--- config.mk ---
export PLATFORM = ihp-sg13g2
export DESIGN_NAME = ata_wait_gen
export DESIGN_NICKNAME = d
export VERILOG_FILES = /design/src/rtl/ata_pkg.sv /design/src/rtl/ata_sync2.sv /design/src/rtl/ata_wait_gen.sv
export SDC_FILE = /design/constraint.sdc
export NUM_CORES = 1
export LEC_CHECK = 0
export BUFFER_PORTS_ARGS = -buffer_cell sg13g2_buf_2
export CORE_AREA = 30 30 103 106
export DETAILED_ROUTE_END_ITERATION = 8
export DIE_AREA = 0 0 133 136
export PLACE_DENSITY = 0.78
export SLEW_MARGIN = 0
export SYNTH_ARGS = -nofsm -noshare
export SYNTH_HDL_FRONTEND = slang
export SYNTH_SLANG_ARGS = --single-unit
--- constraint.sdc ---
create_clock -name CLK -period 1.5 [get_ports CLK]
set_input_delay 0.225 -clock CLK [delete_from_list [all_inputs] [get_ports CLK]]
set_output_delay 0.225 -clock CLK [all_outputs]
set_load 0.05 [all_outputs]
--- src/rtl/ata_pkg.sv ---
// ATA PIO timing constants, FSM state encoding and ns-to-cycle helpers.
// Latency: n/a (types, constants and elaboration-time functions only).
// Backpressure: n/a.
package ata_pkg;

  typedef enum logic [2:0] {
    ST_IDLE,
    ST_SETUP,
    ST_STROBE,
    ST_IORDY,
    ST_DONE,
    ST_RECOVER
  } state_t;

  localparam int NUM_MODES = 5;

  // ATA PIO modes 0..4, in ns: address setup, strobe width, recovery (t0-t1-t2)
  localparam int T1_NS   [NUM_MODES] = '{70, 50, 30, 30, 25};
  localparam int T2_NS   [NUM_MODES] = '{165, 125, 100, 80, 70};
  localparam int TREC_NS [NUM_MODES] = '{365, 208, 110, 70, 25};

  // Round up to whole clocks, never below one cycle, saturate at the 8-bit counter range
  function automatic logic [7:0] ns_to_cycles(input int ns, input int period);
    int c;
    c = (ns + period - 1) / period;
    if (c < 1) c = 1;
    if (c > 255) c = 255;
    return 8'(c);
  endfunction

  // Modes above 4 run at mode 4 timing
  function automatic logic [2:0] mode_clamp(input logic [2:0] m);
    return (m > 3'd4) ? 3'd4 : m;
  endfunction

endpackage

--- src/rtl/ata_sync2.sv ---
// Two-flop synchroniser for an asynchronous level input, selectable reset value.
// Latency: 2 clk edges from input change to q.
// Backpressure: none.
module ata_sync2 #(
  parameter bit RESET_VAL = 1'b0
) (
  input  logic clk,
  input  logic rst,
  input  logic d,
  output logic q
);

  logic meta;

  // Shift the async input through two flops to resolve metastability
  always_ff @(posedge clk or posedge rst) begin
    if (rst) begin
      meta <= RESET_VAL;
      q    <= RESET_VAL;
    end else begin
      meta <= d;
      q    <= meta;
    end
  end

endmodule

--- src/rtl/ata_wait_gen.sv ---
// WAIT stretch generator enforcing ATA PIO t1/t2/recovery and IORDY for Gayle IDE cycles.
// Latency: WAIT released T1+T2+1 edges after req is sampled (T1+T2 without IORDY phase).
// Backpressure: WAIT low holds the decoder's DTACK/strobes; only AS rising ends a cycle.
module ata_wait_gen
  import ata_pkg::*;
#(
  parameter int CLK_PERIOD_NS = 20,
  parameter bit IORDY_EN      = 1'b1,
  parameter int IORDY_TIMEOUT = 63
) (
  input  logic       CLK,
  input  logic       RESET,
  input  logic       AS,
  input  logic       ACCESS,
  input  logic [2:0] PIO_MODE,
  input  logic       IORDY,
  output logic       WAIT,
  output logic       BUSY,
  output logic       TIMEOUT
);

  // Per-mode cycle counts, resolved at elaboration
  localparam logic [7:0] T1_CYC [NUM_MODES] = '{
    ns_to_cycles(T1_NS[0], CLK_PERIOD_NS), ns_to_cycles(T1_NS[1], CLK_PERIOD_NS),
    ns_to_cycles(T1_NS[2], CLK_PERIOD_NS), ns_to_cycles(T1_NS[3], CLK_PERIOD_NS),
    ns_to_cycles(T1_NS[4], CLK_PERIOD_NS)};
  localparam logic [7:0] T2_CYC [NUM_MODES] = '{
    ns_to_cycles(T2_NS[0], CLK_PERIOD_NS), ns_to_cycles(T2_NS[1], CLK_PERIOD_NS),
    ns_to_cycles(T2_NS[2], CLK_PERIOD_NS), ns_to_cycles(T2_NS[3], CLK_PERIOD_NS),
    ns_to_cycles(T2_NS[4], CLK_PERIOD_NS)};
  localparam logic [7:0] TREC_CYC [NUM_MODES] = '{
    ns_to_cycles(TREC_NS[0], CLK_PERIOD_NS), ns_to_cycles(TREC_NS[1], CLK_PERIOD_NS),
    ns_to_cycles(TREC_NS[2], CLK_PERIOD_NS), ns_to_cycles(TREC_NS[3], CLK_PERIOD_NS),
    ns_to_cycles(TREC_NS[4], CLK_PERIOD_NS)};

  // Timeout counter is 8 bits, so the load value saturates at 255
  localparam int         TO_CYC  = (IORDY_TIMEOUT < 1)   ? 1 :
                                   (IORDY_TIMEOUT > 256) ? 256 : IORDY_TIMEOUT;
  localparam logic [7:0] TO_LOAD = 8'(TO_CYC - 1);

  state_t     state;
  logic [7:0] cnt;
  logic [7:0] tocnt;
  logic [2:0] mode;
  logic       req;
  logic       iordy_s;
  logic [2:0] mode_new;
  logic [7:0] t1_new;
  logic [7:0] t2_cur;
  logic [7:0] trec_cur;

  assign req = ~AS & ~ACCESS;

  // WAIT is decoded straight from the bus so it drops in the same cycle the access decodes
  assign WAIT = ~(req & (state != ST_DONE));
  assign BUSY = (state != ST_IDLE);

  ata_sync2 #(.RESET_VAL(1'b1)) u_iordy_sync (
    .clk (CLK),
    .rst (RESET),
    .d   (IORDY),
    .q   (iordy_s)
  );

  // Setup count comes from the live mode (cycle start); strobe/recovery use the latched mode
  always_comb begin
    mode_new = mode_clamp(PIO_MODE);
    t1_new   = T1_CYC[mode_new];
    t2_cur   = T2_CYC[mode];
    trec_cur = TREC_CYC[mode];
  end

  // Cycle sequencer: setup -> strobe -> IORDY -> done -> recovery, AS rising aborts to recovery
  always_ff @(posedge CLK or posedge RESET) begin
    if (RESET) begin
      state   <= ST_IDLE;
      cnt     <= 8'd0;
      tocnt   <= 8'd0;
      mode    <= 3'd0;
      TIMEOUT <= 1'b0;
    end else begin
      TIMEOUT <= 1'b0;
      case (state)
        ST_IDLE: begin
          if (req) begin
            state <= ST_SETUP;
            mode  <= mode_new;
            cnt   <= t1_new - 8'd1;
          end
        end
        ST_SETUP: begin
          if (AS) begin
            state <= ST_RECOVER;
            cnt   <= trec_cur - 8'd1;
          end else if (cnt == 8'd0) begin
            state <= ST_STROBE;
            cnt   <= t2_cur - 8'd1;
          end else begin
            cnt <= cnt - 8'd1;
          end
        end
        ST_STROBE: begin
          if (AS) begin
            state <= ST_RECOVER;
            cnt   <= trec_cur - 8'd1;
          end else if (cnt == 8'd0) begin
            if (IORDY_EN) begin
              state <= ST_IORDY;
              tocnt <= TO_LOAD;
            end else begin
              state <= ST_DONE;
            end
          end else begin
            cnt <= cnt - 8'd1;
          end
        end
        ST_IORDY: begin
          // An abort takes priority so a dropped cycle never reports a timeout
          if (AS) begin
            state <= ST_RECOVER;
            cnt   <= trec_cur - 8'd1;
          end else if (iordy_s) begin
            state <= ST_DONE;
          end else if (tocnt == 8'd0) begin
            state   <= ST_DONE;
            TIMEOUT <= 1'b1;
          end else begin
            tocnt <= tocnt - 8'd1;
          end
        end
        ST_DONE: begin
          if (AS) begin
            state <= ST_RECOVER;
            cnt   <= trec_cur - 8'd1;
          end
        end
        ST_RECOVER: begin
          // A request queued during recovery starts its own setup without passing IDLE
          if (cnt == 8'd0) begin
            if (req) begin
              state <= ST_SETUP;
              mode  <= mode_new;
              cnt   <= t1_new - 8'd1;
            end else begin
              state <= ST_IDLE;
            end
          end else begin
            cnt <= cnt - 8'd1;
          end
        end
        default: state <= ST_IDLE;
      endcase
    end
  end

endmodule
Word level (Yosys, flattened, before mapping)
Memory sizes are Yosys's and may differ from the RTL's.
Cells that the tools add are included.
- register bits after elaboration: 25
- bits in latches: 0
- memory bits (writable): 0
- memory bits (read-only): 192
- input port bits: 8
- output and inout bits: 3
- logic and storage cells: 96
- memories: 3
- memories (name ; words ; bits a word ; read ports ; clocked after memory_dff ; wr ports ; RTL line ; RTL):
    (name not given) ; 8 ; 8 ; 1 ; 0 ; 0 ; ata_wait_gen.sv:70 ; trec_cur = TREC_CYC[mode];
    (name not given) ; 8 ; 8 ; 1 ; 0 ; 0 ; ata_wait_gen.sv:69 ; t2_cur = T2_CYC[mode];
    (name not given) ; 8 ; 8 ; 1 ; 0 ; 0 ; ata_wait_gen.sv:68 ; t1_new = T1_CYC[mode_new];
- $add $sub $neg: 5
- multiply operators: 0
- divide/modulo/power cells: 0
- $lt $le $gt $ge: 3
- equality and inequality tests: 19
- shifts and indexed selects: 0
- multiplexer cells: 40
- bitwise gates (word level): 7
- reductions and logical operators: 12
- operator list (operator ; number):
    8-bit two-way mux ; 18
    8-bit case mux with 5 select lines ; 1
    8-bit by 1-bit subtractor with 8-bit output (second input constant) ; 5
    3-bit two-way mux ; 13
    3-bit case mux with 6 select lines ; 1
    8-bit zero test ; 2
    2-bit inequality test (second input constant) ; 8
    8-bit case mux with 2 select lines ; 1
    3-bit inequality test (second input constant) ; 4
    6-bit AND reduction ; 2
    4-bit >= comparator (second input constant) ; 2
    3-bit inverter with 4-bit output ; 2
    3-bit by 2-bit == test with 1-bit output (second input constant) ; 2
    3-bit == test (second input constant) ; 2
    3-bit case mux with 2 select lines ; 1
    1-bit two-way mux ; 5
    5-bit nonzero test ; 1
    4-bit by 3-bit inequality test with 1-bit output (second input constant) ; 1
    2-bit nonzero test ; 2
    3-bit by 1-bit == test with 1-bit output (second input constant) ; 1
    3-bit greater-than comparator (second input constant) ; 1
    3-bit zero test ; 1
    1-bit inverter ; 3
    3-bit AND reduction ; 1
    other kinds (5) ; 6

Logic depth before layout (Yosys ltp)
Gate-level depths: netlist (run 1).
- depth in word-level cells: 10
- gate-level depth with buffers: 8

Modules after synthesis
Synthesis (run 1) repeated with hierarchy kept, for this count alone.
- cell total of the unflattened synthesis: 217
- area, all modules: 3037.2 um^2
- modules (own cells, without submodules) (module ; times used ; cells an instance ; area an instance (um^2)):
    ata_wait_gen ; 1 ; 212 ; 2917.5
    ata_sync2 ; 1 ; 5 ; 119.8

Worst setup path after synthesis (run 1)
No wires, ideal clock.
- path type: register to register
- from: register cnt[3]
- to: register tocnt[6]
- setup time: 0.119 ns
- arrival time: 1.088 ns
- data required time: 1.381 ns
- setup slack: 0.293 ns
- cell stages (with the launch flop): 8
- buffers on the path: 1
- clock period less this slack: 1.207 ns
- cells stage by stage: dfrbpq_1 -> or4_2 -> buf_4 -> nor2b_2 -> nand3_1 -> a21oi_2 -> nand3_1 -> a21o_1
- word-level cells in the longest chain between the ends: 3
- ends and longest elaborated chain (what ; RTL line ; RTL):
    start, declared ; ata_wait_gen.sv:42 ; logic [7:0] cnt;
    start signal, assigned ; ata_wait_gen.sv:88 ; cnt <= t1_new - 8'd1;
    start signal, assigned ; ata_wait_gen.sv:94 ; cnt <= trec_cur - 8'd1;
    start signal, assigned ; ata_wait_gen.sv:97 ; cnt <= t2_cur - 8'd1;
    8-bit zero test ; ata_wait_gen.sv:106 ; end else if (cnt == 8'd0) begin
    2-bit inequality test (no line) ; n/a ;
    6-bit AND reduction (no line) ; n/a ;
    end signal, assigned ; ata_wait_gen.sv:128 ; tocnt <= tocnt - 8'd1;
    end, declared ; ata_wait_gen.sv:43 ; logic [7:0] tocnt;
Every way passes these cells.
A chain may end at the register's enable or synchronous reset.

Final worst setup path (run 1)
- from: register cnt[3]
- to: register tocnt[1]
The elaborated chain is that of the path after synthesis.

==> results of run 1 <==
## routing by layer
metal,GRT usage [%],part of all wire (%)
Metal5,0,0
Metal2,11.0,51
Metal3,6.54,44
Metal4,0,5.1
## cell families (layout without fill, tap and decap cells)
logic type             Yosys count  count (layout)  synth area share, %
AND/OR/NAND/NOR                108             108                 31.7
AO/OA/AOI/OAI                   62              62                 20.4
flip-flops                      25              25                 40.5
buffers and inverters           16              41                 5.64
multiplexers                     3               3                 1.80
## flip-flops by register name (all words and copies together) (netlist names)
| name | cells |
|---|---|
| tocnt | 8 |
| TIMEOUT | 1 |
| u_iordy_sync.meta | 1 |
| mode | 3 |
| cnt | 8 |
| u_iordy_sync.q | 1 |
| state | 3 |
## worst paths after layout
| path | slack [ns] | from | endpoint | cells past startpoint |
|---|---|---|---|---|
| min | 0.14 | IORDY | u_iordy_sync.meta | 2 |
| max | 0.09 | cnt[3] | tocnt[1] | 7 |
| min in group asynchronous | 0.39 | RESET | u_iordy_sync.q | 2 |
| max reg2reg | 0.09 | cnt[3] | tocnt[1] | 7 |
| min reg2reg | 0.19 | u_iordy_sync.meta | u_iordy_sync.q | 0 |
| max in group asynchronous | 0.82 | RESET | tocnt[0] | 3 |
## per-stage QoR
stage,std cells,util (%),hold slack (ns)
6_report,239,58.3,0.136
5_1_grt,239,58.3,0.118
4_1_cts,239,58.1,0.127
3_5_place_dp,231,56.5,0.185
3_3_place_gp,231,56.5,0.185
2_1_floorplan,214,-,0.184
## layout by cell type (no fill, tap or decap), drive strengths merged
| cell type | count |
|---|---|
| and2 | 5 |
| nor2 | 26 |
| or2 | 7 |
| and3 | 1 |
| inv | 12 |
| o21ai | 29 |
| nand2 | 22 |
| or3 | 3 |
| nand3 | 7 |
| nand4 | 1 |
| nor2b | 9 |
| dfrbpq | 25 |
| a21o | 7 |
| a22oi | 11 |
| nand2b | 12 |
| or4 | 2 |
| nor4 | 4 |
| nor3 | 9 |
| a221oi | 1 |
| a21oi | 14 |
| buf | 29 |
| mux2 | 3 |
## power by group through the flow
stage          logic (uW)  clock network (uW)  registers [uW]
2_1_floorplan         925                   0            1340
3_3_place_gp         1070                   0            1390
3_5_place_dp         1070                   0            1400
4_1_cts              1080                 278            1380
5_1_grt              1240                 303            1410
6_report             1090                 271            1390
## cell type report
cell class                 instances  area, um^2
clock buffer                       5        72.6
clock inverter                     3        16.3
fill                             318        2280
inverter                           9        49.0
multi-input combinational        173        1640
sequential                        25        1220
timing repair buffer              24         192
## what timing repair did
item,4_1_cts,5_1_grt
resized for setup,0,2
endpoints found under the setup margin,0,2
hold endpoints to repair,0,0
## worst max-delay path, delay by kind of cell (launching register included)
kind	cells	cell delay (ns)
compound gates	2	0.26
simple gates	4	0.66
flops	1	0.20
buf+inv	1	0.14
==> results.tsv, run 1 <==
stage	metric	value	unit
status	status	completed	
floorplanning	fp.dieW	133	um
clocking	tritoncts.num_buffers	5	
sta	final.period_utilization	93.9	%
clocking	tritoncts_clock_tree	done	
global_routing	grt.overflow.total	0	
sta	fin_worst_skew	0.00784	ns
logic_synthesis	synthesis.area_per_instance	14.1	um^2
floorplanning	start_util	55.2	%
global_routing	grt_usage	4.24	%
sta	max_freq	710	MHz
worst_hold_path	min_path_type	in2reg	
power	power_density	862	nW/um^2
route	metal3_wirelength	2320	um
floorplanning	core_region_area	5480	um^2
sta	final_number_of_max_transition_violations	0	
route	post_drt_wl_per_cell	22.2	um
place	hpwlAfterDp	4170	um
sta	period_minus_slack	1.41	ns
worst_setup_path	critPathMaxStageDelay	0.30	ns
place	dp_slack	0.114	ns
final_layout	drive_gt1_share	10.9	%
logic_synthesis	post_synth_instance_area	3030	um^2
power	p_total	2750	uW
route	avgViaCountPerCell	6.48	
worst_setup_path	timing.setup.critical_path_class	reg2reg	
clocking	ctsRootBufferMaster	buf_4	
sta	hold_viol_final	0	
final_layout	antennaDiodeCount	0	
global_routing	grt_start_max_net_pins	9	
floorplanning	die_height	136	um
sta	setup-violations-final	0	
worst_setup_path	worstSetupStartpointType	flop	
sta	setup_total_negative_slack	0	ns
power	max-vdd-ir-drop	12.0	mV
power	power.static_leakage	0.152	uW
logic_synthesis	synth.cells.most_frequent	o21ai_1, dfrbpq_1, nor2_1, nand2_1, a21oi_1	
run	cap_violations	0	
place	routability_congestion_estimate	0.473	
final_layout	syn2layout_area_growth	5.58	%
power	p_sw	939	uW
route	wl_metal4	270	um
logic_synthesis	synth-seq-area-share	40.5	%
route	drt-pass1-iter-count	4	
final_layout	fin_area	3200	um^2
final_layout	layout.nets	246	
sta	tightest_slew	0.272	ns
clocking	post-cts-setup-buffer-count	0	
global_routing	first_global_vias	1541	
global_routing	global_route_wire_length_before_repair	8860	um
route	final_routed_wirelength	5300	um
logic_synthesis	most_frequent_cell_after_synthesis	o21ai_1	
power	p_comb_share	39.7	%
power	pwr-share-clk	9.8	%
logic_synthesis	yosysTopAreaCellShare	40.5	%
route	route.antenna.remaining_nets	0	
floorplanning	rows	20	
power	internal_power	1820	uW
worst_setup_path	endpoint_kind	flop	
worst_setup_path	timing.critical_path.fanout_max	7	
clocking	clk_pin_slew_worst_paths	0.04	ns
floorplanning	die_area	18100	um^2
worst_setup_path	crit_required	1.56	ns
clocking	cts_max_level	2	
floorplanning	n_tap_cell	0	
worst_setup_path	worst_path_max_delay_cell	or4_2	
power	power_frac_seq	50.5	%
worst_setup_path	arrival	1.47	ns
global_routing	antenna_found_initial	0	
power	swShare	34.1	%
place	io_buffers	10	
logic_synthesis	ys_top_cells_by_area	dfrbpq_1, o21ai_1, nor2_1, nand2_1, a22oi_1	
route	num_vias	1549	
logic_synthesis	synth-seq-cells	25	
place	placedInstanceArea	3100	um^2
logic_synthesis	synth.largest_area_cell	dfrbpq_1	
route	detailedRoute.firstIterationViolations	130	
worst_setup_path	ordered_list_of_cells_on_the_worst_path	or4_2 > nor2b_2 > nand3_1 > a21oi_2 > buf_1 > nand2_1 > o21ai_1	
logic_synthesis	synthCells	214	
clocking	cts_hold_repair.buffers	0	
logic_synthesis	net_count_after_synthesis	222	
floorplanning	top_level_ports	11	
logic_synthesis	yosys_most_used_dff	dfrbpq_1	
clocking	cts.path.max_buffers	2	
sta	rsz0062_at_grt	false	
route	remaining_drc_errors	0	
clocking	clock_sinks	25	
logic_synthesis	synth_warn	1	
sta	drv_fanout	0	
clocking	worstSkewPairLatency	0.19	ns
sta	layout_setup_ws	0.0912	ns
route	detailed_routing_wirelength_on_metal2	2710	um
logic_synthesis	ys_types	32	
sta	maxSlewHeadroom	89.1	%
Note: power is estimated with default switching activity, not from simulation.
==> run 2: changes to the inputs <==
- CORE_AREA: 30 30 103 106 -> 30 30 119 122
- DIE_AREA: 0 0 133 136 -> 0 0 149 152
- PLACE_DENSITY: 0.78 -> 0.67
- SYNTH_HIERARCHICAL: default -> 1
==> results.tsv, run 2 <==
stage	metric	value	unit	change
status	status	completed		
floorplanning	fp.dieW	149	um	+12%
route	route.antenna.remaining_nets	0		unchanged
logic_synthesis	synth-seq-cells	25		unchanged
place	io_buffers	10		unchanged
worst_hold_path	min_path_type	in2reg		
worst_setup_path	arrival	1.48	ns	about the same
worst_setup_path	reg2reg_setup_slack	0.1	ns	about the same
logic_synthesis	most_frequent_cell_after_synthesis	dfrbpq_1		
logic_synthesis	yosys_most_used_dff	dfrbpq_1		
final_layout	layout.nets	255		+3.7%
sta	setup_total_negative_slack	0	ns	unchanged
final_layout	final-seq-area	1220	um^2	unchanged
sta	final.period_utilization	93.4	%	-0.49 points
clocking	clock_sinks	25		unchanged
clocking	tritoncts_clock_tree	done		
sta	tightest_slew	0.277	ns	+0.00512 ns
final_layout	most-common-layout-cells	dfrbpq_1, o21ai_1, nor2_1		
floorplanning	rows	24		+20%
global_routing	grt_usage	3.42	%	-0.83 points
logic_synthesis	synthesis.area_per_instance	14.0	um^2	-1.0%
worst_setup_path	timing.critical_path.fanout_max	7		unchanged
clocking	cts_max_level	2		unchanged
run	cap_violations	0		unchanged
final_layout	instances_no_fill	248		+3.8%
route	num_vias	1618		+4.5%
worst_setup_path	crit_required	1.58	ns	+0.02 ns
worst_setup_path	worstSetupStartpointType	flop		
global_routing	grt.overflow.total	0		unchanged
place	routability_congestion_estimate	0.490		+3.4%
power	power_density	841	nW/um^2	-2.4%
logic_synthesis	synth.largest_area_cell	dfrbpq_1		
place	hpwlAfterDp	4400	um	+5.4%
route	final_routed_wirelength	5750	um	+8.4%
sta	final_number_of_max_transition_violations	0		unchanged
sta	fin_worst_skew	0.00506	ns	-0.00278 ns
clocking	clk_pin_slew_worst_paths	0.05	ns	about the same
final_layout	antennaDiodeCount	0		unchanged
sta	drv_fanout	0		unchanged
place	place.detailed.instances	238		+3.0%
final_layout	drive_gt1_share	12.5	%	+1.6 points
worst_setup_path	critPathMaxStageDelay	0.28	ns	-0.02 ns
route	post_drt_wl_per_cell	23.2	um	+4.5%
floorplanning	die_area	22600	um^2	+25%
sta	max_freq	714	MHz	+0.53%
floorplanning	core_region_area	8010	um^2	+46%
clocking	worstSkewPairLatency	0.20	ns	about the same
logic_synthesis	synth_warn	4		+3
power	p_total	2800	uW	+1.6%
route	remaining_drc_errors	0		unchanged
worst_setup_path	endpoint_kind	flop		
sta	hold_viol_final	0		unchanged
clocking	tritoncts.num_buffers	5		unchanged
route	avgViaCountPerCell	6.52		+0.66%
logic_synthesis	ys_types	32		unchanged
floorplanning	top_level_ports	11		unchanged
sta	maxSlewHeadroom	88.9	%	-0.20 points
route	drt-pass1-iter-count	4		unchanged
floorplanning	n_tap_cell	0		unchanged
sta	rsz0062_at_grt	false		
final_layout	combined_area_of_the_multi_input_logic_cells	1670	um^2	+1.9%
logic_synthesis	synth.cells.most_frequent	dfrbpq_1, o21ai_1, nor2_1, nand2_1, a21oi_1		
logic_synthesis	net_count_after_synthesis	225		+1.4%
clocking	cts.path.max_buffers	2		unchanged
global_routing	antenna_found_initial	0		unchanged
power	max-vdd-ir-drop	4.73	mV	-60%
worst_setup_path	ordered_list_of_cells_on_the_worst_path	or4_1 > nor4_2 > nand3_1 > mux2_1 > nor4_1 > or3_1		
floorplanning	die_height	152	um	+12%
clocking	ctsRootBufferMaster	buf_4		
logic_synthesis	synthCells	217		+1.4%
global_routing	first_global_vias	1613		+4.7%
global_routing	grt_start_max_net_pins	9		unchanged
final_layout	top_regs	cnt x8, tocnt x8		
route	detailedRoute.firstIterationViolations	119		-8.5%
sta	period_minus_slack	1.40	ns	-0.00738 ns
power	power.static_leakage	0.303	uW	+99%
worst_setup_path	worst_path_max_delay_cell	or4_1		
logic_synthesis	yosysTopAreaCellShare	40.3	%	-0.15 points
place	dp_slack	0.0553	ns	-0.0591 ns
final_layout	finish.utilization	41.5	%	-17 points
final_layout	syn2layout_area_growth	9.50	%	
logic_synthesis	post_synth_instance_area	3040	um^2	+0.36%
logic_synthesis	synth-seq-area-share	40.3	%	-0.15 points
sta	layout_setup_ws	0.0986	ns	+0.00738 ns
global_routing	global_route_wire_length_before_repair	9200	um	+3.9%
worst_setup_path	timing.setup.critical_path_class	reg2reg		
final_layout	fillerInstances	521		+64%
floorplanning	start_util	37.9	%	-17 points
logic_synthesis	ys_top_cells_by_area	dfrbpq_1, o21ai_1, nor2_1, nand2_1, a21oi_1		
final_layout	commonest_non_fill_non_tap_cell_in_the_layout	dfrbpq_1		
sta	setup-violations-final	0		unchanged
## run 2: cell types whose count changed after synthesis, moves of 4 or more
cell,before,now
a221oi_1,1,5
a21o_1,7,3
buf_1,1,6
nor3_1,9,13
a22oi_1,11,2
o21ai_1,29,24
inv_1,9,13
## run 2: repair_timing
action                                  4_1_cts  5_1_grt
resized for setup                             0        2
endpoints found under the hold margin         0        0
setup buffers                                 0        2
endpoints found under the setup margin        0        5
hold buffers                                  0        0
## run 2: stage by stage
step	instance area, um^2	hold WS [ns]
floorplan	3040	0.184
global placement	3200	0.187
detailed placement	3200	0.184
CTS	3290	0.126
global route	3330	0.115
finish	3330	0.132
## run 2: logic make-up after synthesis
kind of cell    share of synthesized area [%]
buf+inv                                  5.26
xor+xnor                                0.478
compound gates                           16.0
flops                                    40.3
mux                                      3.58
simple gates                             34.3
## run 2: worst paths after layout
| check | depth (start not counted) | from | endpoint |
|---|---|---|---|
| min in group asynchronous | 2 | RESET | u_iordy_sync/q |
| hold reg to reg | 0 | u_iordy_sync/meta | u_iordy_sync/q |
| setup reg to reg | 6 | cnt[0] | cnt[3] |
| hold / removal | 2 | IORDY | u_iordy_sync/meta |
| max in group asynchronous | 3 | RESET | cnt[3] |
| setup / recovery | 6 | cnt[0] | cnt[3] |
## run 2: critical path, delay by kind of cell (launching register included)
| kind | cells | cell delay [ns] |
|---|---|---|
| DFF | 1 | 0.25 |
| muxes | 1 | 0.14 |
| and+or+nand+nor | 5 | 0.90 |
## run 2: cell type report
type | count | share of cell area (%)
Clock buffer | 5 | 2.18
Clock inverter | 3 | 0.491
Inverter | 16 | 2.78
Multi-Input combinational cell | 168 | 50.2
Sequential cell | 25 | 36.8
Timing Repair Buffer | 31 | 7.47
## run 2: metal layers
metal,global-route usage (%),vias up,wire (um)
Metal5,0,-,6
Metal4,0.117,2,210
Metal3,5.69,48,2560
Metal2,8.09,735,2970
Metal1,-,833,-
## run 2: power breakdown
part           switching [uW]  internal (uW)  total, uW
clock                     151            129        281
sequential                183           1190       1380
combinational             653            489       1140
==> run 3: changes to the inputs <==
- ABC_CLOCK_PERIOD_IN_PS: default -> 1500
- PLACE_DENSITY: 0.67 -> 0.62
- SLEW_MARGIN: 0 -> default
==> results.tsv, run 3 (synthesis gave the netlist of run 2 again) <==
stage	metric	value	unit	change
clocking	clock_sinks	25		unchanged
power	power_density	828	nW/um^2	-1.6%
place	place.detailed.instances	243		+2.1%
clocking	tritoncts_clock_tree	done		
sta	final_number_of_max_transition_violations	0		unchanged
worst_setup_path	worstSetupStartpointType	flop		
worst_setup_path	timing.setup.critical_path_class	reg2reg		
final_layout	fillerInstances	521		unchanged
sta	fin_worst_skew	0.00454	ns	-0.000522 ns
worst_setup_path	worst_r2r_endpoint	cnt[1]		
sta	hold_viol_final	0		unchanged
sta	final.period_utilization	89.9	%	-3.5 points
floorplanning	rows	24		unchanged
final_layout	layout.nets	258		+1.2%
clocking	clk_pin_slew_worst_paths	0.05	ns	about the same
final_layout	drive_gt1_share	11.2	%	-1.3 points
final_layout	commonest_non_fill_non_tap_cell_in_the_layout	dfrbpq_1		
power	power_frac_seq	49.9	%	+0.7 points
power	max-vdd-ir-drop	5.03	mV	+6.2%
floorplanning	fp.dieW	149	um	unchanged
final_layout	most-common-layout-cells	dfrbpq_1, o21ai_1, buf_1		
worst_setup_path	critical_path.reg2reg.startpoint	cnt[6]		
worst_setup_path	reg2reg_setup_slack	0.15	ns	+0.05 ns
status	status	completed		
worst_setup_path	setup.worst_path.start	cnt[6]		
power	p_total	2760	uW	-1.3%
power	internal_power	1800	uW	-0.58%
sta	maxSlewHeadroom	89.1	%	+0.20 points
worst_hold_path	min_from	IORDY		
sta	setup-violations-final	0		unchanged
final_layout	instances_no_fill	251		+1.2%
floorplanning	n_tap_cell	0		unchanged
global_routing	global_route_wire_length_before_repair	8850	um	-3.8%
worst_hold_path	min_path_type	in2reg		
power	p_sw	961	uW	-2.6%
final_layout	top_regs	cnt x8, tocnt x8		
run	cap_violations	0		unchanged
floorplanning	start_util	37.9	%	unchanged
power	swShare	34.8	%	-0.47 points
route	num_vias	1590		-1.7%
worst_setup_path	worst_path_max_delay_cell	nor4_2		
sta	drv_fanout	0		unchanged
final_layout	syn2layout_area_growth	9.80	%	
global_routing	grt_usage	3.33	%	-0.087 points
clocking	cts.path.max_buffers	2		unchanged
worst_setup_path	ordered_list_of_cells_on_the_worst_path	nor4_2 > nand4_1 > nand3_1 > buf_1 > nor3_1 > a21oi_1 > o21ai_1		
clocking	cts_max_level	2		unchanged
global_routing	antenna_found_initial	0		unchanged
place	routability_congestion_estimate	0.474		-3.3%
clocking	worstSkewPairLatency	0.20	ns	about the same
clocking	ctsRootBufferMaster	buf_4		
global_routing	first_global_vias	1619		+0.37%
worst_setup_path	critical_path.endpoint	cnt[1]		
power	p_comb_share	40.1	%	-0.7 points
route	drt-pass1-iter-count	5		+1
route	final_routed_wirelength	5540	um	-3.7%
final_layout	finish.utilization	41.6	%	+0.11 points
place	hpwlAfterDp	4390	um	-0.18%
worst_setup_path	reg2reg_depth	7		+1
route	detailedRoute.firstIterationViolations	103		-13%
sta	max_freq	741	MHz	+3.9%
route	route.antenna.remaining_nets	0		unchanged
global_routing	grt_start_max_net_pins	9		unchanged
global_routing	grt.overflow.total	0		unchanged
power	pwr-share-clk	10.0	%	about the same
sta	period_minus_slack	1.35	ns	-0.0525 ns
worst_setup_path	critPathMaxStageDelay	0.28	ns	about the same
route	avgViaCountPerCell	6.33		-2.9%
clocking	tritoncts.num_buffers	5		unchanged
floorplanning	die_height	152	um	unchanged
worst_setup_path	arrival	1.42	ns	-0.06 ns
worst_setup_path	timing.critical_path.fanout_max	6		-1
floorplanning	core_region_area	8010	um^2	unchanged
floorplanning	top_level_ports	11		unchanged
place	io_buffers	10		unchanged
route	post_drt_wl_per_cell	22.1	um	-4.8%
floorplanning	die_area	22600	um^2	unchanged
route	remaining_drc_errors	0		unchanged
sta	tightest_slew	0.272	ns	-0.00491 ns
worst_setup_path	endpoint_kind	flop		
final_layout	antennaDiodeCount	0		unchanged
power	power.static_leakage	0.303	uW	-0.10%
sta	setup_total_negative_slack	0	ns	unchanged
worst_setup_path	crit_required	1.57	ns	about the same
sta	rsz0062_at_grt	false		
==> run 3: worst min-delay path by stage <==
stage / depth (start not counted) / slack (ns) / to
floorplan: 0 / 0.18 / u_iordy_sync/q
global placement: 0 / 0.18 / u_iordy_sync/q
detailed placement: 0 / 0.19 / u_iordy_sync/q
CTS: 2 / 0.13 / u_iordy_sync/meta
global route: 2 / 0.12 / u_iordy_sync/meta
finish: 2 / 0.14 / u_iordy_sync/meta
==> run 3: power groups by stage <==
stage               Clock [uW]  Combinational, uW  Sequential, uW
floorplan                    0                867            1320
global placement             0               1110            1380
detailed placement           0               1090            1380
CTS                        291               1100            1370
global route               311               1250            1400
finish                     278               1110            1380
==> run 3: critical path: cells and delay by family (launching register included) <==
family	cells	cell delay [ns]
AOI/OAI and AO/OA	2	0.14
and+or+nand+nor	4	0.71
buffers and inverters	1	0.17
DFF	1	0.21
==> run 3: timing repair <==
item,CTS,global route
hold buffers,0,0
gates resized for setup,0,2
setup buffers,0,0
endpoints found under the setup margin,0,4
==> run 3: area by class of cell <==
type                       count  area [um^2]  share of cell area [%]
multi-input combinational    168         1660                    49.9
sequential                    25         1220                    36.7
timing repair buffer          34          265                    7.94
inverter                      16         92.5                    2.77
clock buffer                   5         72.6                    2.18
clock inverter                 3         16.3                   0.490
==> run 3: metal layers <==
layer	track usage [%]	wire length [um]	share of wire, %
Metal5	0	0	0
Metal4	0.136	136	2.5
Metal3	5.81	2570	46
Metal2	7.53	2840	51
==> run 3: metrics by stage <==
step           hold slack (ns)  area (um^2)  worst slack (ns)
6_report                 0.135         3330             0.151
5_1_grt                  0.119         3330            0.0241
4_1_cts                  0.126         3320            0.0658
3_5_place_dp             0.189         3240            0.0896
3_3_place_gp             0.184         3240             0.113
2_1_floorplan            0.184         3040             0.223
